This run uses the IHP SG13G2 PDK with a modified .lib file. The gates' delay, capacitance and power values were changed, so the results differ from those of the original IHP SG13G2. The other PDK files (.lef, .gds, wire RC) are unchanged.

### config.mk
export PLATFORM = ihp-sg13g2
export DESIGN_NAME = dr_gray_encoder_pipe
export DESIGN_NICKNAME = d
export VERILOG_FILES = /design/src/rtl/dr_gray_encoder_pipe.sv
export SDC_FILE = /design/constraint.sdc
export NUM_CORES = 1
export LEC_CHECK = 0
export ABC_AREA = 1
export BUFFER_PORTS_ARGS = -buffer_cell sg13g2_buf_2
export CELL_PAD_IN_SITES_DETAIL_PLACEMENT = 0
export CELL_PAD_IN_SITES_GLOBAL_PLACEMENT = 1
export CORE_ASPECT_RATIO = 0.9
export CORE_MARGIN = 22
export CORE_UTILIZATION = 35
export DETAILED_ROUTE_END_ITERATION = 8
export HOLD_SLACK_MARGIN = 0.06
export LIB_FILES = /design/modified/sg13g2_stdcell_typ_1p20V_25C.lib
export PLACE_DENSITY_LB_ADDON = 0.25
export SLEW_MARGIN = 20
export SYNTH_ARGS = -nofsm -noshare
export SYNTH_HDL_FRONTEND = slang
export SYNTH_SLANG_ARGS = --single-unit
### constraint.sdc
create_clock -name clk -period 2.8 [get_ports clk]
set_input_delay 0.56 -clock clk [delete_from_list [all_inputs] [get_ports clk]]
set_output_delay 0.56 -clock clk [all_outputs]
set_load 0.05 [all_outputs]
### src/rtl/dr_gray_encoder_pipe.sv
// dr_gray_encoder_pipe
// Four-phase dual-rail stage that converts a binary word (one bit per
// dual-rail channel) into its Gray code. Channel k occupies din[2k+1:2k],
// with [2k+1] the true rail and [2k] the false rail:
//   10 = 1, 01 = 0, 00 = NULL spacer, 11 = illegal.
// Handshake: IDLE accepts a complete word, HOLD presents the result until
// the downstream acknowledge, RTZ waits for both sides to return to zero.
// Every output is a flop; no input reaches an output combinationally.
// Optional macro DR_ILLEGAL_DETECT_EN builds a sticky illegal-code flag on
// err; without it err is tied low (an 11 code still blocks acceptance).
module dr_gray_encoder_pipe #(
    parameter int WIDTH = 4,
    parameter int CNT_W = 8
) (
    input  logic               clk,
    input  logic               rst_n,
    input  logic [2*WIDTH-1:0] din,
    input  logic               out_ack,
    output logic [2*WIDTH-1:0] dout,
    output logic               in_ack,
    output logic               busy,
    output logic [CNT_W-1:0]   tx_count,
    output logic               err
);

    localparam logic [1:0] IDLE = 2'd0;
    localparam logic [1:0] HOLD = 2'd1;
    localparam logic [1:0] RTZ  = 2'd2;

    logic [1:0] stateP1;

    // A word is complete when every channel is exactly one-hot (10 or 01),
    // which also rules out any 11 code.
    function automatic logic isComplete(input logic [2*WIDTH-1:0] d);
        logic ok;
        ok = 1'b1;
        for (int k = 0; k < WIDTH; k++) begin
            if (d[2*k+1] == d[2*k]) begin
                ok = 1'b0;
            end
        end
        return ok;
    endfunction

    function automatic logic isAllNull(input logic [2*WIDTH-1:0] d);
        return (d == '0);
    endfunction

    // Binary-to-Gray on the true rails; shifting in a zero leaves the top
    // bit unchanged. Each Gray bit is re-expanded into a dual-rail code.
    function automatic logic [2*WIDTH-1:0] grayEncode(input logic [2*WIDTH-1:0] d);
        logic [WIDTH-1:0]   bin;
        logic [WIDTH-1:0]   gray;
        logic [2*WIDTH-1:0] rails;
        for (int k = 0; k < WIDTH; k++) begin
            bin[k] = d[2*k+1];
        end
        gray = bin ^ (bin >> 1);
        for (int k = 0; k < WIDTH; k++) begin
            rails[2*k+1] = gray[k];
            rails[2*k]   = ~gray[k];
        end
        return rails;
    endfunction

    // Handshake FSM with registered data, acknowledge, busy and counter.
    always_ff @(posedge clk) begin
        if (!rst_n) begin
            stateP1  <= IDLE;
            dout     <= '0;
            in_ack   <= 1'b0;
            busy     <= 1'b0;
            tx_count <= '0;
        end else begin
            case (stateP1)
                IDLE: begin
                    if (isComplete(din)) begin
                        dout    <= grayEncode(din);
                        in_ack  <= 1'b1;
                        busy    <= 1'b1;
                        stateP1 <= HOLD;
                    end
                end
                HOLD: begin
                    if (out_ack) begin
                        dout    <= '0;
                        stateP1 <= RTZ;
                    end
                end
                RTZ: begin
                    if (!out_ack && isAllNull(din)) begin
                        in_ack   <= 1'b0;
                        busy     <= 1'b0;
                        tx_count <= tx_count + CNT_W'(1);
                        stateP1  <= IDLE;
                    end
                end
                default: begin
                    dout    <= '0;
                    in_ack  <= 1'b0;
                    busy    <= 1'b0;
                    stateP1 <= IDLE;
                end
            endcase
        end
    end

`ifdef DR_ILLEGAL_DETECT_EN
    function automatic logic anyIllegal(input logic [2*WIDTH-1:0] d);
        logic hit;
        hit = 1'b0;
        for (int k = 0; k < WIDTH; k++) begin
            if (d[2*k+1] && d[2*k]) begin
                hit = 1'b1;
            end
        end
        return hit;
    endfunction

    // Sticky flag: any 11 channel seen while IDLE latches err until reset.
    always_ff @(posedge clk) begin
        if (!rst_n) begin
            err <= 1'b0;
        end else if (stateP1 == IDLE && anyIllegal(din)) begin
            err <= 1'b1;
        end
    end
`else
    assign err = 1'b0;
`endif

endmodule

### ihp-sg13g2_excerpts/config.mk
# Some lines of ihp-sg13g2/config.mk
# A value set with ?= is a default, which the design's own settings replace.
export DONT_USE_CELLS += \
sg13g2_lgcp_1 \
sg13g2_sighold \
sg13g2_slgcp_1 \
sg13g2_dfrbp_2
export IO_PLACER_V ?= Metal2
export IO_PLACER_H ?= Metal3
export CORE_MARGIN ?= 17.5
export PLACE_DENSITY ?= 0.65
export MIN_ROUTING_LAYER    ?= Metal2
export MAX_ROUTING_LAYER    ?= Metal5
### ihp-sg13g2_excerpts/tech.lef
# Some lines of ihp-sg13g2/lef/sg13g2_tech.lef
LAYER Metal2
  TYPE ROUTING ;
  DIRECTION VERTICAL ;
  PITCH 0.48 ;
  WIDTH 0.20 ;
END Metal2
LAYER Metal3
  TYPE ROUTING ;
  DIRECTION HORIZONTAL ;
  PITCH 0.42 ;
  WIDTH 0.20 ;
END Metal3
LAYER Metal4
  TYPE ROUTING ;
  DIRECTION VERTICAL ;
  PITCH 0.48 ;
  WIDTH 0.20 ;
END Metal4
LAYER Metal5
  TYPE ROUTING ;
  DIRECTION HORIZONTAL ;
  PITCH 0.42 ;
  WIDTH 0.20 ;
END Metal5
# Some lines of ihp-sg13g2/lef/sg13g2_stdcell.lef
SITE CoreSite
  CLASS CORE ;
  SIZE 0.48 BY 3.78 ;
END CoreSite
### ihp-sg13g2_excerpts/setRC.tcl
# Some lines of ihp-sg13g2/setRC.tcl
# kohm/um and pF/um, for estimates until the routed wires are extracted.
set_layer_rc -layer Metal2 -resistance 2.53519E-03 -capacitance 1.69121E-04
set_layer_rc -layer Metal3 -resistance 1.54329E-03 -capacitance 1.82832E-04
set_layer_rc -layer Metal4 -resistance 6.31424E-04 -capacitance 1.66454E-04
set_layer_rc -layer Metal5 -resistance 6.84051E-04 -capacitance 8.57431E-05
set_wire_rc -signal -resistance 2.07259E-03 -capacitance 1.73072E-04
set_wire_rc -clock -resistance 2.48603E-03 -capacitance 1.44812E-04
### ihp-sg13g2_excerpts/modified/cells.lib
/* Modified .lib (not the original IHP SG13G2 values) */
/* An excerpt, not the whole library; the values are the modified ones that the flow read. It holds,
   for a selection of cell families, the type with the most instances after synthesis of the first
   run. It also covers part of the worst setup path after layout of the first run. Some of that
   path's arcs have their delay table, with only the index points near the path's slews and loads.
   Of an arc's conditions, only those that set its delay on the path are kept. The other tables are
   samples, cut to their first index points. Everything else is left out. */
/* /design/modified/sg13g2_stdcell_typ_1p20V_25C.lib (modified) */
library (sg13g2_stdcell_typ_1p20V_25C) {
  delay_model : table_lookup;
  capacitive_load_unit (1,pf);
  leakage_power_unit : "1pW";
  time_unit : "1ns";
  voltage_unit : "1V";
  nom_voltage : 1.2;
  power_lut_template (POWER_7x7ds1) {
    variable_1 : input_transition_time;
    variable_2 : total_output_net_capacitance;
  }
  lu_table_template (TIMING_DELAY_7x7ds1) {
    variable_1 : input_net_transition;
    variable_2 : total_output_net_capacitance;
  }
  power_lut_template (passive_POWER_7x1ds1) {
    variable_1 : input_transition_time;
  }
  cell (sg13g2_a21oi_1) {
    area : 9.072;
    cell_leakage_power : 154.544;
    pin (Y) {
      direction : "output";
      function : "!((A1*A2)+B1)";
      timing () {
        related_pin : "B1";
        timing_sense : negative_unate;
        timing_type : combinational;
        when : "(A1 * !A2)";
        cell_fall (TIMING_DELAY_7x7ds1) {
          index_1 ("0.0186, 0.0966");
          index_2 ("0.001, 0.0234, 0.039");
          values ( \
            "0.0287168, 0.0959155, 0.140713", \
            "0.0568226, 0.155475, 0.204184" \
          );
        }
      }
      internal_power () {
        related_pin : "B1";
        rise_power (POWER_7x7ds1) {
          index_1 ("0.0186, 0.0966, 0.174");
          index_2 ("0.001, 0.0234, 0.039");
          values ( \
            "0.0024914, 0.00298849, 0.00294263", \
            "0.00242536, 0.00271201, 0.00276537", \
            "0.00259645, 0.00262697, 0.00269307" \
          );
        }
      }
    }
    pin (A1) {
      direction : "input";
      capacitance : 0.00220016;
      rise_capacitance : 0.00217972;
      fall_capacitance : 0.0022206;
    }
    pin (A2) {
      direction : "input";
      capacitance : 0.00222613;
      rise_capacitance : 0.00225995;
      fall_capacitance : 0.00219231;
    }
    pin (B1) {
      direction : "input";
      capacitance : 0.00210115;
      rise_capacitance : 0.00215262;
      fall_capacitance : 0.00204969;
    }
  }
  cell (sg13g2_and2_1) {
    area : 9.072;
    cell_leakage_power : 154.123;
    pin (X) {
      direction : "output";
      function : "(A*B)";
      timing () {
        related_pin : "A";
        timing_sense : positive_unate;
        timing_type : combinational;
        cell_rise (TIMING_DELAY_7x7ds1) {
          index_1 ("0.0186, 0.0966, 0.174");
          index_2 ("0.001, 0.0234, 0.039");
          values ( \
            "0.0914905, 0.186413, 0.246723", \
            "0.135912, 0.232178, 0.292383", \
            "0.165063, 0.262469, 0.322986" \
          );
        }
      }
    }
    pin (A) {
      direction : "input";
      capacitance : 0.0022883;
      rise_capacitance : 0.00228993;
      fall_capacitance : 0.00228667;
    }
    pin (B) {
      direction : "input";
      capacitance : 0.00228251;
      rise_capacitance : 0.00233055;
      fall_capacitance : 0.00223447;
    }
  }
  cell (sg13g2_buf_1) {
    area : 7.2576;
    cell_leakage_power : 122.452;
    pin (X) {
      direction : "output";
      function : "A";
      timing () {
        related_pin : "A";
        timing_sense : positive_unate;
        timing_type : combinational;
        cell_fall (TIMING_DELAY_7x7ds1) {
          index_1 ("0.0966, 0.174");
          index_2 ("0.001, 0.0234");
          values ( \
            "0.152157, 0.253002", \
            "0.187649, 0.290966" \
          );
        }
      }
    }
    pin (A) {
      direction : "input";
      capacitance : 0.00199178;
      rise_capacitance : 0.0020176;
      fall_capacitance : 0.00196596;
    }
  }
  cell (sg13g2_buf_2) {
    area : 9.072;
    pin (X) {
      direction : "output";
      function : "A";
      timing () {
        related_pin : "A";
        timing_sense : positive_unate;
        timing_type : combinational;
        cell_rise (TIMING_DELAY_7x7ds1) {
          index_1 ("0.0186, 0.0966, 0.174");
          index_2 ("0.001, 0.0468");
          values ( \
            "0.0998016, 0.22464", \
            "0.166445, 0.293207", \
            "0.209565, 0.338964" \
          );
        }
      }
    }
    pin (A) {
      direction : "input";
      capacitance : 0.00230495;
      rise_capacitance : 0.00234344;
      fall_capacitance : 0.00226646;
    }
  }
  cell (sg13g2_dfrbpq_1) {
    area : 48.9888;
    cell_leakage_power : 418.623;
    pin (Q) {
      direction : "output";
      function : "IQ";
      timing () {
        related_pin : "CLK";
        timing_sense : non_unate;
        timing_type : rising_edge;
        cell_rise (TIMING_DELAY_7x7ds1) {
          index_1 ("0.0186, 0.0966, 0.174");
          index_2 ("0.001, 0.0234, 0.039");
          values ( \
            "0.203206, 0.288023, 0.344334", \
            "0.252048, 0.337613, 0.394074", \
            "0.285418, 0.370825, 0.427272" \
          );
        }
      }
    }
    pin (CLK) {
      direction : "input";
      capacitance : 0.00185569;
      rise_capacitance : 0.00198946;
      fall_capacitance : 0.00169961;
      internal_power () {
        rise_power (passive_POWER_7x1ds1) {
          index_1 ("0.0186, 0.0966, 0.174");
          values ( \
            "0.0156865, 0.0151379, 0.0151754" \
          );
        }
      }
    }
    pin (D) {
      direction : "input";
      capacitance : 0.000951145;
      rise_capacitance : 0.000944385;
      fall_capacitance : 0.000957912;
    }
    pin (RESET_B) {
      direction : "input";
      capacitance : 0.00340806;
      rise_capacitance : 0.00341472;
      fall_capacitance : 0.00340251;
    }
    ff (IQ,IQN) {
      clear : "RESET_B'";
      clocked_on : "CLK";
      next_state : "D";
    }
  }
  cell (sg13g2_inv_1) {
    area : 5.4432;
    cell_leakage_power : 62.3732;
    pin (Y) {
      direction : "output";
      function : "!(A)";
      timing () {
        related_pin : "A";
        timing_sense : negative_unate;
        timing_type : combinational;
        cell_rise (TIMING_DELAY_7x7ds1) {
          index_1 ("0.0186, 0.0966, 0.174");
          index_2 ("0.001, 0.0234");
          values ( \
            "0.0250889, 0.103574", \
            "0.0485967, 0.155402", \
            "0.0603403, 0.196457" \
          );
        }
      }
    }
    pin (A) {
      direction : "input";
      capacitance : 0.00235131;
      rise_capacitance : 0.00239374;
      fall_capacitance : 0.00230888;
    }
  }
  cell (sg13g2_nand2_1) {
    area : 7.2576;
    cell_leakage_power : 127.556;
    pin (Y) {
      direction : "output";
      function : "!(A*B)";
      internal_power () {
        related_pin : "B";
        rise_power (POWER_7x7ds1) {
          index_1 ("0.0186, 0.0966");
          index_2 ("0.001, 0.0234");
          values ( \
            "0.00304986, 0.00328054", \
            "0.00281134, 0.0030677" \
          );
        }
      }
    }
    pin (A) {
      direction : "input";
      capacitance : 0.0023376;
      rise_capacitance : 0.00237139;
      fall_capacitance : 0.00230382;
    }
    pin (B) {
      direction : "input";
      capacitance : 0.00241228;
      rise_capacitance : 0.00250778;
      fall_capacitance : 0.00231676;
    }
  }
  cell (sg13g2_nand2_2) {
    area : 10.8864;
    pin (Y) {
      direction : "output";
      function : "!(A*B)";
      timing () {
        related_pin : "A";
        timing_sense : negative_unate;
        timing_type : combinational;
        cell_fall (TIMING_DELAY_7x7ds1) {
          index_1 ("0.0966, 0.174");
          index_2 ("0.001, 0.0468");
          values ( \
            "0.085649, 0.298998", \
            "0.106409, 0.362284" \
          );
        }
      }
    }
    pin (A) {
      direction : "input";
      capacitance : 0.00452921;
      rise_capacitance : 0.00460422;
      fall_capacitance : 0.00445421;
    }
    pin (B) {
      direction : "input";
      capacitance : 0.00462764;
      rise_capacitance : 0.00482137;
      fall_capacitance : 0.0044339;
    }
  }
  cell (sg13g2_nor2_1) {
    area : 7.2576;
    cell_leakage_power : 58.0465;
    pin (Y) {
      direction : "output";
      function : "!(A+B)";
    }
    pin (A) {
      direction : "input";
      capacitance : 0.00297987;
      rise_capacitance : 0.00295194;
      fall_capacitance : 0.0030078;
    }
    pin (B) {
      direction : "input";
      capacitance : 0.00286068;
      rise_capacitance : 0.00293291;
      fall_capacitance : 0.00278843;
    }
  }
  cell (sg13g2_nor2_2) {
    area : 10.8864;
    pin (Y) {
      direction : "output";
      function : "!(A+B)";
      timing () {
        related_pin : "B";
        timing_sense : negative_unate;
        timing_type : combinational;
        cell_rise (TIMING_DELAY_7x7ds1) {
          index_1 ("0.0186, 0.0966");
          index_2 ("0.001, 0.0234, 0.039");
          values ( \
            "0.0515611, 0.164867, 0.240658", \
            "0.0856309, 0.221182, 0.298675" \
          );
        }
      }
    }
    pin (A) {
      direction : "input";
      capacitance : 0.00568725;
      rise_capacitance : 0.00564245;
      fall_capacitance : 0.00573206;
    }
    pin (B) {
      direction : "input";
      capacitance : 0.00549223;
      rise_capacitance : 0.0056361;
      fall_capacitance : 0.00534836;
    }
  }
  cell (sg13g2_o21ai_1) {
    area : 9.072;
    cell_leakage_power : 155.767;
    pin (Y) {
      direction : "output";
      function : "!((A1+A2)*B1)";
      timing () {
        related_pin : "A1";
        timing_sense : negative_unate;
        timing_type : combinational;
        cell_rise (TIMING_DELAY_7x7ds1) {
          index_1 ("0.0186, 0.0966");
          index_2 ("0.001, 0.0234");
          values ( \
            "0.0888992, 0.297424", \
            "0.126813, 0.340523" \
          );
        }
      }
    }
    pin (A1) {
      direction : "input";
      capacitance : 0.00236009;
      rise_capacitance : 0.00242493;
      fall_capacitance : 0.00229524;
    }
    pin (A2) {
      direction : "input";
      capacitance : 0.00233842;
      rise_capacitance : 0.00246928;
      fall_capacitance : 0.00220756;
    }
    pin (B1) {
      direction : "input";
      capacitance : 0.00224674;
      rise_capacitance : 0.00230973;
      fall_capacitance : 0.00218375;
    }
  }
  cell (sg13g2_or2_1) {
    area : 9.072;
    cell_leakage_power : 95.3628;
    pin (X) {
      direction : "output";
      function : "(A+B)";
      timing () {
        related_pin : "B";
        timing_sense : positive_unate;
        timing_type : combinational;
        cell_fall (TIMING_DELAY_7x7ds1) {
          index_1 ("0.0186, 0.0966, 0.174");
          index_2 ("0.001, 0.0234, 0.039");
          values ( \
            "0.0946179, 0.165875, 0.205316", \
            "0.129775, 0.201983, 0.241782", \
            "0.154709, 0.228584, 0.26864" \
          );
        }
      }
    }
    pin (A) {
      direction : "input";
      capacitance : 0.00170344;
      rise_capacitance : 0.00169692;
      fall_capacitance : 0.00170995;
    }
    pin (B) {
      direction : "input";
      capacitance : 0.00158501;
      rise_capacitance : 0.00162078;
      fall_capacitance : 0.00154924;
    }
  }
  cell (sg13g2_tiehi) {
    area : 7.2576;
    cell_leakage_power : 45.8722;
    pin (L_HI) {
      direction : "output";
      function : "1";
    }
  }
  cell (sg13g2_xor2_1) {
    area : 14.5152;
    cell_leakage_power : 149.702;
    pin (X) {
      direction : "output";
      function : "(A^B)";
      timing () {
        related_pin : "A";
        timing_sense : non_unate;
        timing_type : combinational;
        cell_rise (TIMING_DELAY_7x7ds1) {
          index_1 ("0.0186, 0.0966, 0.174");
          index_2 ("0.001, 0.0234, 0.039");
          values ( \
            "0.0751695, 0.244054, 0.359722", \
            "0.111795, 0.286422, 0.402467", \
            "0.134208, 0.322086, 0.439103" \
          );
        }
      }
    }
    pin (A) {
      direction : "input";
      capacitance : 0.00499838;
      rise_capacitance : 0.00505788;
      fall_capacitance : 0.00493889;
    }
    pin (B) {
      direction : "input";
      capacitance : 0.00446798;
      rise_capacitance : 0.00453859;
      fall_capacitance : 0.00439737;
    }
  }
}
(results with the modified .lib)
## Use of the excerpt's cells after synthesis of the first run

Instances and area:

| library cell | number | total area (um2) |
|---|---|---|
| nand2_1 | 26 | 188.7 |
| a21oi_1 | 20 | 181.4 |
| dfrbpq_1 | 19 | 930.8 |
| inv_1 | 15 | 81.6 |
| nor2_1 | 7 | 50.8 |
| nor2_2 | 4 | 43.5 |
| or2_1 | 4 | 36.3 |
| xor2_1 | 3 | 43.5 |
| buf_1 | 3 | 21.8 |
| and2_1 | 2 | 18.1 |
| nand2_2 | 1 | 10.9 |
| o21ai_1 | 1 | 9.1 |
| tiehi | 1 | 7.3 |
| other types (10) | 18 | 181.4 |
| total | 124 | 1,805.3 |

## Cell delays on the worst setup path of the routed design of the first run

With extracted wires. A load is pins plus wire; the timer also models wire resistance, so a delay can differ from the table's value at that load.

- Path kind: input to register
- Input arrival: 0.5600 ns

Arc by arc:

| library cell | timing arc | edges | input wire delay (ns) | input transition (ns) | load capacitance (pF) | arc delay (ns) | output arrival (ns) |
|---|---|---|---|---|---|---|---|
| buf_2 | A to X | rise to rise | 0.0000 | 0.0001 | 0.0187 | 0.1318 | 0.6918 |
| or2_2 | A to X | rise to rise | 0.0002 | 0.0842 | 0.0091 | 0.1258 | 0.8178 |
| and2_1 | A to X | rise to rise | 0.0000 | 0.0375 | 0.0028 | 0.1100 | 0.9278 |
| nand2_1 | B to Y | rise to fall | 0.0000 | 0.0362 | 0.0059 | 0.1084 | 1.0362 |
| nor2_2 | B to Y | fall to rise | 0.0000 | 0.0837 | 0.0126 | 0.1485 | 1.1847 |
| nand2_2 | A to Y | rise to fall | 0.0001 | 0.1312 | 0.0120 | 0.1509 | 1.3357 |
| buf_1 | A to X | fall to fall | 0.0000 | 0.1119 | 0.0204 | 0.2470 | 1.5828 |
| or2_1 | B to X | fall to fall | 0.0001 | 0.1292 | 0.0079 | 0.1628 | 1.7457 |
| nand2_1 | A to Y | fall to rise | 0.0001 | 0.0474 | 0.0031 | 0.0653 | 1.8110 |
| a21oi_1 | B1 to Y | rise to fall | 0.0000 | 0.0666 | 0.0030 | 0.0538 | 1.8648 |

- Data arrival time: 1.8649 ns
- Data required time: 2.9892 ns
- Path slack: 1.1243 ns

(results with the modified .lib)
==> flow_results.org, run 1 <==
** Run
- Max Cap Viol :: 0

** Timing
- Min Tclk post-route :: between 1.5 and 2 ns
- Clock skew on the completed layout was measured at just over 0.005 ns.
- Final period util :: 59.8%
- The final-report max-slew violation count came to 0.
- Setup repair after global routing left no endpoint under its margin.
- Number of hold-slack violations in the final timing report :: 0
- Measured against its own limit, the worst slew margin works out to 88.3%.
- Pins over their fanout limit :: 0
- Sum Neg Setup Slack :: 0 ns
- For this run, the top clock speed supported by timing is 597 MHz.
- Hold Worst Slack :: 0.409 ns
- For the pin with the worst max-slew slack, the measured transition is 0.294 ns.
- Setup violations remaining at the end of the flow were counted as 0.

** Worst setup path
- Timing startpoint of the critical path :: din[5]
- Worst Path Max Fanout :: 7
- CP Capture Type :: register
- Critical Path Max Stage Delay :: 0.25 ns
- Worst-case reg-to-reg path depth :: 8
- Worst setup slack for register-to-register paths :: 1.22 ns
- Crit Reg-Reg Startpoint :: stateP1[1]$_SDFFE_PN0P_
- Data on the critical path is required at its endpoint by 2.99 ns.
- Most repeated library cell on the critical path :: nand2_1
- Cells along the critical path :: buf_2 -> or2_2 -> and2_1 -> nand2_1 -> nor2_2 -> nand2_2 -> buf_1 -> or2_1 -> nand2_1 -> a21oi_1
- In this run the critical register-to-register path is captured at dout[1]$_SDFFE_PN0P_.
- Slowest CP cell :: buf_1
- The worst setup path is of the primary input to register kind.
- For the worst setup path, the data arrival time is 1.86 ns.
- Critical path launch point type :: primary input

** Run status
- The flow ran to the end, and the final reports show no timing, DRC or antenna violations.

** Detailed routing
- The first routing iteration left 27 violations.
- For this run, the detailed router's first-pass iteration total came to 4.
- Dividing the detail-routed via count by the number of cells gives 4.69.
- Dividing the detail-routed wire length by the instance count gives 18.9 um.
- Drt total wl :: 3.31 mm
- Number of routed nets with antenna violations :: 0
- For this run, design rule violations remaining after detail routing come to 0.
- Routed via count :: between 800 and 900

** GRT
- Across every metal layer, demand over resource in global routing totals 3.83%.
- Entering global routing, the biggest net connects 9 pins.
- Total congestion overflow :: 0
- Via count of the first global-routing pass :: 898
- First-pass GRT wire length :: 5.31 mm
- Antenna violations before repair :: 0

** Cells and area
- Antenna cell count :: 0
- Once layout is complete, the utilization of the core stands at 46.7%.
- Number of nets at the end of the flow :: 187
- Final standard cell count with taps included and fillers excluded :: 175
- Fraction of layout cells with a size suffix above 1 :: 23.4%
- Design Area, Final :: 2260 um^2
- Compared with the post-synthesis result, the final layout area differs by 25.3%.
- Filler Cells Inserted :: 317

** CTS
- Total number of clock tree sinks :: 19
- The number of clock buffers added by TritonCTS is 5.
- Maximum clock path buffer count :: 2
- H-tree depth :: 2
- The number of setup buffers added after CTS is 0.
- Cts hold-fix bufs :: 0
- Clock network latency to the later pin of the worst-skew pair :: 0.36 ns
- After clock tree synthesis, the clock-pin slew on the worst setup and hold paths is 0.07 ns.
- Post-CTS repair changed the size of 0 cells.
- TritonCTS built the clock tree.
- The root buffer cell chosen for the clock tree is buf_4.

** Synthesis
- Sequential cell area fraction in the yosys report :: approximately 52%
- Average instance area after synthesis :: 14.6 um^2
- Synth Cell Area :: 1810 um^2
- In the synthesized netlist, mux cells make up 0% of the area.
- Xor and xnor fraction of the mapped netlist area :: 3.22%
- Summing the areas of all compound-gate instances in the mapped netlist gives 10.6% of the synthesized area.
- In this run, distinct cell masters in the synthesized netlist total 23.
- Post-synthesis sequential element count :: 19
- Post-synthesis simple-gate area fraction :: between 20% and 30%
- By area, the combinational part of the netlist is dominated by simple AND/OR/NAND/NOR gates.
- For this run, the number of Yosys warnings is 1.
- Mapped Cells :: 124

** Floorplanning
- Once the floorplan was initialized, standard cells occupied 37.3% of the core.
- Die extent in x :: 120 um
- After floorplanning, the core was divided into 17 placement rows.
- Vertical die dimension :: between 100 and 150 um
- The flow inserted 0 tap cells.
- The core region is 4840 um^2.
- During I/O placement, the number of pins put on the boundary was 30.
- The die covers 13,400 um^2.

** Power
- The internal power of the cells totals 0.665 mW.
- Maximum vdd ir drop :: 1.37 mV
- Of the total power, the share spent switching nets is between 10 and 15%.
- Part of the total power dissipated in sequential elements :: a little over 70%
- Leakage power :: 137 nW
- Of the total power, combinational logic draws ~7.8%.
- In this run the power spent charging and discharging nets is 0.0842 mW.
- In this run the power density over the cells is 331 nW/um^2.
- Of the total power, the clock network draws between 20% and 30%.

** Hold path
- In this run the most critical hold path is launched from tx_count[5]$_SDFFE_PN0P_.
- Depth of the worst hold-timing path :: 2
- The path with the worst hold slack has its endpoint at tx_count[5]$_SDFFE_PN0P_.
- Class of the tightest hold or removal check :: register to register

** Placed design
- During placement, the flow inserted port buffers numbering 28.
- Cell area after placement :: 2180 um^2
- Number of instances in the placed design :: 169
- Detailed Place HPWL :: 2.77 mm
- Placer congestion estimate :: 0.496
per-stage QoR:
| step | power, mW | worst slack [ns] |
|---|---|---|
| detailed placement | 0.602 | 0.739 |
| CTS | 0.756 | 1.13 |
| finish | 0.749 | 1.12 |
| global route | 0.772 | 0.921 |
| floorplan | 0.581 | 1.16 |
| global placement | 0.602 | 0.748 |
routing by layer:
| metal | vias up | GRT usage (%) | wire, um |
|---|---|---|---|
| Metal3 | 7 | 6.50 | 1580 |
| Metal1 | 485 | - | - |
| Metal2 | 329 | 9.11 | 1710 |
| Metal4 | 0 | 0 | 27 |
| Metal5 | - | 0 | 0 |
final cells by class:
cell class	count	area [um^2]	share of cell area, %
Sequential cell	19	931	41.1
Multi-Input combinational cell	84	749	33.1
Timing Repair Buffer	30	269	11.9
Tie cell	20	145	6.42
Inverter	16	88.9	3.93
Clock buffer	6	79.8	3.53
placed cells by master, fill, tap and decap left out, drive strengths merged:
cell / Yosys / layout
and2: 2 / 2
inv: 16 / 16
xnor2: 1 / 1
dfrbpq: 19 / 19
tiehi: 1 / 19
nand3: 6 / 6
a21oi: 20 / 20
nor2b: 2 / 2
nand2: 27 / 27
nor3: 1 / 1
or3: 2 / 2
or4: 1 / 1
tielo: 1 / 1
xor2: 3 / 3
nand2b: 1 / 1
nor2: 11 / 11
o21ai: 1 / 1
or2: 6 / 6
buf: 3 / 36
kinds of logic (layout without fill, tap and decap cells):
family,count (synthesis),in the layout
AOI/OAI and AO/OA,21,21
xor gates and xnor gates,4,4
buffers and inverters,19,52
DFF,19,19
other,2,20
and+or+nand+nor,59,59
sequential cells by signal (all words and copies together) (netlist names):
signal / count
stateP1: 2
tx_count: 8
dout: 8
busy: 1
critical path, delay by kind of cell:
family,cells,cell delay (ns)
AOI/OAI and AO/OA,1,0.05
buffers and inverters,2,0.38
and+or+nand+nor,7,0.88
how the worst max path moves through the flow:
stage | to | slack [ns] | cells past startpoint
finish | dout[1]$_SDFFE_PN0P_ | 1.12 | 10
CTS | dout[1]$_SDFFE_PN0P_ | 1.13 | 10
global placement | dout[1]$_SDFFE_PN0P_ | 0.75 | 10
global route | dout[3]$_SDFFE_PN0P_ | 0.92 | 10
detailed placement | dout[1]$_SDFFE_PN0P_ | 0.74 | 10
floorplan | tx_count[1]$_SDFFE_PN0P_ | 1.16 | 7
synth_stat cells:
cell type / n / area [um^2]
nor2_2: 4 / 43.5
buf_1: 3 / 21.8
o21ai_1: 1 / 9.07
nand3_1: 6 / 54.4
nand2b_1: 1 / 9.07
nor2_1: 7 / 50.8
inv_2: 1 / 7.26
xor2_1: 3 / 43.5
xnor2_1: 1 / 14.5
tiehi: 1 / 7.26
nor2b_1: 2 / 18.1
or3_1: 2 / 25.4
or4_1: 1 / 14.5
or2_1: 4 / 36.3
or2_2: 2 / 21.8
dfrbpq_1: 19 / 931
nor3_1: 1 / 9.07
nand2_1: 26 / 189
inv_1: 15 / 81.6
nand2_2: 1 / 10.9
and2_1: 2 / 18.1
tielo: 1 / 7.26
a21oi_1: 20 / 181
power by group through the flow:
stage / Combinational, mW / Clock [mW] / Sequential, mW
6_report: 0.0583 / 0.158 / 0.533
5_1_grt: 0.0646 / 0.175 / 0.532
4_1_cts: 0.0587 / 0.165 / 0.533
3_5_place_dp: 0.0586 / 0 / 0.543
3_3_place_gp: 0.0587 / 0 / 0.543
2_1_floorplan: 0.0272 / 0 / 0.554
Power figures use the tool's default switching activity.
==> run 2, diff against run 1 <==
==> constraint.sdc (replaced) <==
create_clock -name clk -period 1.6 [get_ports clk]
set_input_delay 0.32 -clock clk [delete_from_list [all_inputs] [get_ports clk]]
set_output_delay 0.32 -clock clk [all_outputs]
set_load 0.05 [all_outputs]
(results with the modified .lib)
==> run 2 against run 1 <==
  * First-iteration DRC count down 63%
  * Critical path depth down 3
  * Combinational power up 90%
  * Largest cell class unchanged
  * Largest power group unchanged
==> flow_results.org, run 2 (synthesized netlist as in run 1, its figures left out) <==
** Hold path
- The path class of the tightest hold or removal check is primary input to register.

** Floorplanning
- Vertical die dimension :: approximately 110 um
- The flow inserted 0 tap cells.
- Die Outline Area :: 13,400 um^2
- Core footprint :: about 4800 um^2
- The die is around 120 um wide.
- Top-level port count :: 30
- The initial utilization of the core area, before any placement, comes to 37.3%.
- Standard-cell row count :: 17

** Worst setup path
- The critical path is of the register to register type.
- Kind of cell with the highest combined delay on the critical path :: simple AND/OR/NAND/NOR gates
- The worst setup path is launched from a register.
- Critical path data required time :: 1.81 ns
- Critical Path Max Stage Delay :: 0.31 ns
- Data arrival at the endpoint of the critical path :: roughly 1.6 ns
- Of all nets on the critical path, the largest fanout is 5.
- Cells along the critical path :: inv_2 -> nor2_2 -> nand3_1 -> inv_2 -> nand3_1 -> nand2_1 -> nor2_1
- Bufs and invs on worst path :: 2
- The slowest stage of the critical path is the nand3_1 cell.
- The worst setup path is captured at a register.

** Power
- Power spread over the standard cell area amounts to between 500 and 600 nW/um^2.
- Leakage power :: between 100 and 150 nW
- The internal power of the cells totals 1.17 mW.
- In this run, the clock network consumes about a fifth of the power.
- Part of the total power dissipated in sequential elements :: 70.5%
- Relative contribution of combinational cells to total power :: approximately 8.4%
- Fraction of power spent switching nets :: 11.5%
- Summed over all nets, the switching power comes to between 0.15 and 0.2 mW.
- Across the VDD grid, the largest voltage drop is 3.33 mV.

** CTS
- Count of instances resized after the clock tree is built :: 0
- Clock tree synthesis inserted a total of 5 buffers.
- Total number of clock tree sinks :: 19
- After clock tree synthesis, the setup repair step added 0 buffers.
- Maximum clock path buffer count :: 2
- Clock latency on the worst-skew pair, taken at its later pin, is 0.36 ns.
- After clock tree synthesis, the clock-pin slew on the worst setup and hold paths is 0.07 ns.
- Clock tree from TritonCTS :: built
- In this run the clock root is driven by a buf_4.
- In this run, post-CTS hold repair placed 0 buffers.
- H-tree depth :: 2

** Detailed routing
- Detailed-route vias per instance :: 4.66
- In this run the remaining antenna-violating nets after routing total 0.
- First DRT Iteration DRCs :: 10
- Detailed-route wire length per cell :: 18.4 um
- Number of DRC violations after detailed routing :: 0
- Routed via count :: 858
- Wires add up to 3.39 mm.
- Number of iterations in the first detailed-routing pass :: 4

** Cells and area
- The largest registers in the layout are dout: 8 flops, tx_count: 8 flops, stateP1: 2 flops.
- Most common library cell in the layout ignoring fill and taps :: buf_2
- In the layout the commonest cells are 28 x buf_2, 26 x nand2_1, 20 x a21oi_1.
- Cells fill between 40% and 50% of the core in the end.
- Registers take between 900 and 1000 um^2.
- Growth of design area from synthesis to finish :: 29.9%
- In the final layout, the share of cells above drive strength 1 is 23.4%.
- The multi-input combinational cells in the finished layout cover a total of 749 um^2.
- After filler insertion, the fill cell instance count of the layout stands at 321.
- After the last flow step, the layout net total stands at 196.
- The number of antenna diodes in the final layout is 0.

** GRT
- For this run, the total global-route usage over all layers was measured as 3.92%.
- Maximum number of pins on one net before global-route repair :: 9
- The number of global-route vias before repair was 966.
- Antenna violations before repair :: 0
- Global routing finished with a remaining overflow of 0.
- The first global-routing pass estimated about 5.6 mm of wire.

** Timing
- Min Tclk post-route :: 1.38 ns
- Hold Worst Slack :: between 0.3 and 0.4 ns
- In this run the tightest slew margin relative to its limit is 88.1%.
- Setup violations remaining at the end of the flow were counted as 0.
- At the pin with the least slew margin, the transition time is between 0.2 and 0.3 ns.
- Number of hold-slack violations in the final timing report :: 0
- For this run, the top clock speed supported by timing is 724 MHz.
- The final-report max-slew violation count is 0.
- Pins over their fanout limit :: 0
- The final critical path takes up a little under nine tenths of the cycle.
- Clock Skew :: 0.00850 ns
- RSZ-0062 raised after global routing :: false

** Placed design
- Placer congestion estimate :: 0.500
- Count of port buffers added during placement :: 28
- Detailed Place HPWL :: 2.85 mm

** Run status
- The flow ran to the end, and the final reports show no timing, DRC or antenna violations.

** Run
- Max Cap Viol :: 0
[run 2: changes by cell type in the layout (fill, tap and decap cells not counted), sizes merged]
cell,delta
buf,+9
[run 2: through the flow]
step	instance area, um^2	setup TNS, ns	cells	power, mW	setup slack [ns]
after global placement	2250	-0.113	178	1.06	-0.0581
after floorplan	1940	0	142	1.02	0.125
after CTS	2330	0	184	1.33	0.163
after global routing	2350	0	184	1.36	0.0169
after detailed placement	2250	-0.355	178	1.06	-0.106
final	2350	0	184	1.32	0.219
[run 2: area by class of cell]
class | instances | area share, %
tie | 20 | 6.19
inverter | 16 | 3.87
timing repair buffer | 39 | 14.9
clock buffer | 6 | 3.40
multi-input combinational | 84 | 31.9
sequential | 19 | 39.7
[run 2: worst register-to-register path, stage by stage (launching register included)]
cell      delay [ns]
dfrbpq_1        0.27
inv_2           0.06
nor2_2          0.09
nand3_1         0.31
inv_2           0.12
nand3_1         0.19
nand2_1         0.12
nor2_1          0.07
[run 2: metal layers]
layer | wire length (um) | global-route usage, % | up-vias
Metal5 | 0 | 0 | -
Metal4 | 18 | 0 | 0
Metal3 | 1560 | 6.53 | 4
Metal2 | 1810 | 9.51 | 348
Metal1 | - | - | 506
[run 2: path summary, 6_finish.rpt]
check	startpoint	to	slack (ns)	cells past startpoint
worst max-delay path	stateP1[1]$_SDFFE_PN0P_	tx_count[1]$_SDFFE_PN0P_	0.22	7
worst min-delay path	rst_n	tx_count[2]$_SDFFE_PN0P_	0.32	3
worst max register to register	stateP1[1]$_SDFFE_PN0P_	tx_count[1]$_SDFFE_PN0P_	0.22	7
worst min register to register	tx_count[5]$_SDFFE_PN0P_	tx_count[5]$_SDFFE_PN0P_	0.41	2
[run 2: power by group through the flow]
stage	registers [mW]	logic, mW	clock network [mW]
6_report	0.933	0.111	0.280
5_1_grt	0.931	0.123	0.310
4_1_cts	0.932	0.108	0.289
3_5_place_dp	0.951	0.108	0
3_3_place_gp	0.950	0.108	0
2_1_floorplan	0.969	0.0477	0
==> run 3, diff against run 2 <==
--- a/config.mk
+++ b/config.mk
@@ -11,7 +11,7 @@
 export CELL_PAD_IN_SITES_GLOBAL_PLACEMENT = 1
 export CORE_ASPECT_RATIO = 0.9
 export CORE_MARGIN = 22
-export CORE_UTILIZATION = 35
+export CORE_UTILIZATION = 36
 export DETAILED_ROUTE_END_ITERATION = 8
 export HOLD_SLACK_MARGIN = 0.06
 export LIB_FILES = /design/modified/sg13g2_stdcell_typ_1p20V_25C.lib
==> constraint.sdc (replaced) <==
create_clock -name clk -period 1.1 [get_ports clk]
set_input_delay 0.22 -clock clk [delete_from_list [all_inputs] [get_ports clk]]
set_output_delay 0.22 -clock clk [all_outputs]
set_load 0.05 [all_outputs]
(results with the modified .lib)
==> run 3 against run 2 <==
  * The run now ends with negative setup slack unresolved
  * Cell count rose by 13%
  * Count of clock-buffer cells in the layout rose by 2
  * Sequential cell count is the same
  * Die area down 1.7%
  * Critical endpoint unchanged
  * Via count up 16%
  * Non-clock buffer count grew 21
  * Maximum frequency is 8.0% lower
  * Register-to-register slack got worse by 0.62 ns
==> flow_results.org, run 3 (synthesized netlist as in run 1, its figures left out) <==
** Run status
- The run finished, with violations left.
- Violations in the final reports :: negative setup slack

** Timing
- For the pin with the worst max-slew slack, the measured transition is 0.322 ns.
- Setup violations remaining at the end of the flow were counted as 22.
- RSZ-0062 raised after global routing :: true
- Min Tclk post-route :: 1.50 ns
- Rel. slew slack :: 87.2%
- Clock Skew :: 0.00429 ns
- Sum Neg Setup Slack :: -5.05 ns
- For this run, the top clock speed supported by timing is about 670 MHz.
- The number of endpoints with negative hold slack in the final report is 0.
- The final-report max-slew violation count came to 0.
- The number of max-fanout violations in the final report is 0.
- Final period util :: 136%
- Final worst setup slack :: -0.401 ns

** CTS
- After clock tree synthesis, the clock-pin slew on the worst setup and hold paths is 0.07 ns.
- Clock latency on the worst-skew pair, taken at its later pin, is 0.34 ns.
- The tree is rooted in a buf_4.
- Number of clock buffers inserted by TritonCTS :: 5
- Cts hold-fix bufs :: 0
- The clock passes through at most 2 buffers.
- Clock tree synthesis found a total of 19 sinks.
- H-tree depth :: 2
- TritonCTS built the clock tree.

** Worst setup path
- Crit Reg-Reg Startpoint :: stateP1[1]$_SDFFE_PN0P_
- Along the worst path, the maximum fanout reaches 4.
- STA classifies the critical path endpoint as a register.
- Slowest CP cell :: nand3_1
- Critical path launch point type :: register
- Crit path kind :: register to register
- Data on the critical path is required at its endpoint by between 1 and 1.5 ns.
- Critical Path Max Stage Delay :: about 0.32 ns
- For the worst setup path, the data arrival time is 1.67 ns.
- The most critical setup path has its startpoint at stateP1[1]$_SDFFE_PN0P_.
- Counting stages on the worst path, the most repeated cell is nor2_2.
- Cells along the critical path :: inv_4 -> nor2_2 -> nand3_1 -> nor2b_1 -> nor2_1 -> nor2_2

** Power
- Summed over all nets, the switching power comes to ~0.24 mW.
- Net switching is 11.8% of the power.
- In this run, the clock network consumes 21.6% of the power.
- Leakage power :: 121 nW
- Cell area power density :: between 600 and 700 nW/um^2
- The worst-case IR drop observed on VDD is between 4 and 5 mV.
- The internal power of the cells totals 1.80 mW.
- Part of the total power dissipated in sequential elements :: 67.2%
- Combinational logic burns 11.2% of the power.

** Detailed routing
- Detailed-route vias per instance :: 4.80
- For this run, design rule violations remaining after detail routing come to 0.
- Drt total wl :: 4.09 mm
- After detailed routing, the average wire length per cell comes to between 15 and 20 um.
- First DRT Iteration DRCs :: 29
- Across all layers, the routed design uses around 990 vias.
- Number of iterations in the first detailed-routing pass :: 4
- Number of routed nets with antenna violations :: 0

** Hold path
- Hold Startpoint :: out_ack
- Class of the tightest hold or removal check :: primary input to register

** Run
- Max Cap Viol :: 0

** Cells and area
- Of the cells placed in the final design, the portion with a size suffix greater than 1 is 42.0%.
- Leaving out fill and tap cells, the most frequent cell in the layout is buf_1.
- The net count of the finished layout is 217.
- Relative to the synthesized area, the layout overhead comes to 69.2%.
- Excluding fillers, the count of instances in the completed layout stands at 207.
- In the layout the commonest cells are 28 x buf_1, 19 x tiehi, 18 x buf_8.
- In the final layout, the registers with the most flip-flops are dout: 8 flops, tx_count: 8 flops, stateP1: 2 flops.
- Antenna cell count :: 0
- Final core occ :: a little under two thirds
- The layout has ~250 filler cells.
- After routing the design area is 3060 um^2.

** GRT
- For this run, the total global-route usage over all layers was measured as 4.41%.
- Entering global routing, the biggest net connects 9 pins.
- Total congestion overflow :: 0
- Antenna violations before repair :: 0
- First-pass GRT wire length :: 6.41 mm
- The number of global-route vias before repair was 1,074.

** Floorplanning
- Standard-cell row count :: 17
- In this run the standard cell core region covers about 4800 um^2.
- For this floorplan the total number of well-tap instances is 0.
- Measured along the y axis, the die boundary spans 111 um.
- Top-level port count :: 30
- Once the floorplan was initialized, standard cells occupied 37.8% of the core.
- Die extent in x :: ~120 um
- The die covers 13,200 um^2.

** Placed design
- Number of instances in the placed design :: 191
- Routability-driven placement finished with a final weighted congestion of 0.484.
- Detailed Place HPWL :: ~3 mm
- Cell area after placement :: around 2400 um^2
- Input and output buffers added on the ports amount to 28.
run 3: power by group through the flow:
stage	combinational (mW)	clock [mW]	sequential, mW
floorplan	0.0715	0	1.41
global placement	0.172	0	1.38
detailed placement	0.172	0	1.38
CTS	0.202	0.452	1.36
global route	0.246	0.482	1.37
finish	0.228	0.440	1.37
run 3: worst paths after layout:
kind | to | slack [ns] | cells past startpoint
min | stateP1[1]$_SDFFE_PN0P_ | 0.31 | 4
max reg2reg | tx_count[1]$_SDFFE_PN0P_ | -0.40 | 6
min reg2reg | tx_count[6]$_SDFFE_PN0P_ | 0.44 | 2
max | tx_count[1]$_SDFFE_PN0P_ | -0.40 | 6
run 3: timing repair:
item	4_1_cts	5_1_grt
pin swaps	13	12
setup endpoints to repair	35	34
resized for setup	46	40
setup buffers	4	5
run 3: metrics by stage:
stage	worst slack, ns	power, mW	hold WS, ns
after global routing	-0.546	2.10	0.305
final	-0.401	2.04	0.312
after global placement	-0.473	1.56	0.381
after floorplan	-0.232	1.48	0.362
after CTS	-0.337	2.02	0.302
after detailed placement	-0.579	1.56	0.384
run 3: final cells by class:
| type | instances | area, um^2 | share of cell area (%) |
|---|---|---|---|
| sequential | 19 | 958 | 31.4 |
| timing repair buffer | 60 | 911 | 29.8 |
| multi-input combinational | 84 | 851 | 27.9 |
| tie | 20 | 145 | 4.75 |
| inverter | 16 | 96.2 | 3.15 |
| clock buffer | 8 | 94.3 | 3.09 |
run 3: layer usage:
metal   wire length [um]  GRT usage (%)  vias up
Metal1                 -              -      550
Metal2              2330           10.8      432
Metal3              1720           7.29       12
Metal4                37              0        0
Metal5                 0              0        -
run 3: worst max-delay path: cells and delay by family (launching register included):
| kind | cells | cell delay (ns) |
|---|---|---|
| AND/OR/NAND/NOR | 5 | 1.02 |
| flip-flops | 1 | 0.27 |
| buffers and inverters | 1 | 0.04 |
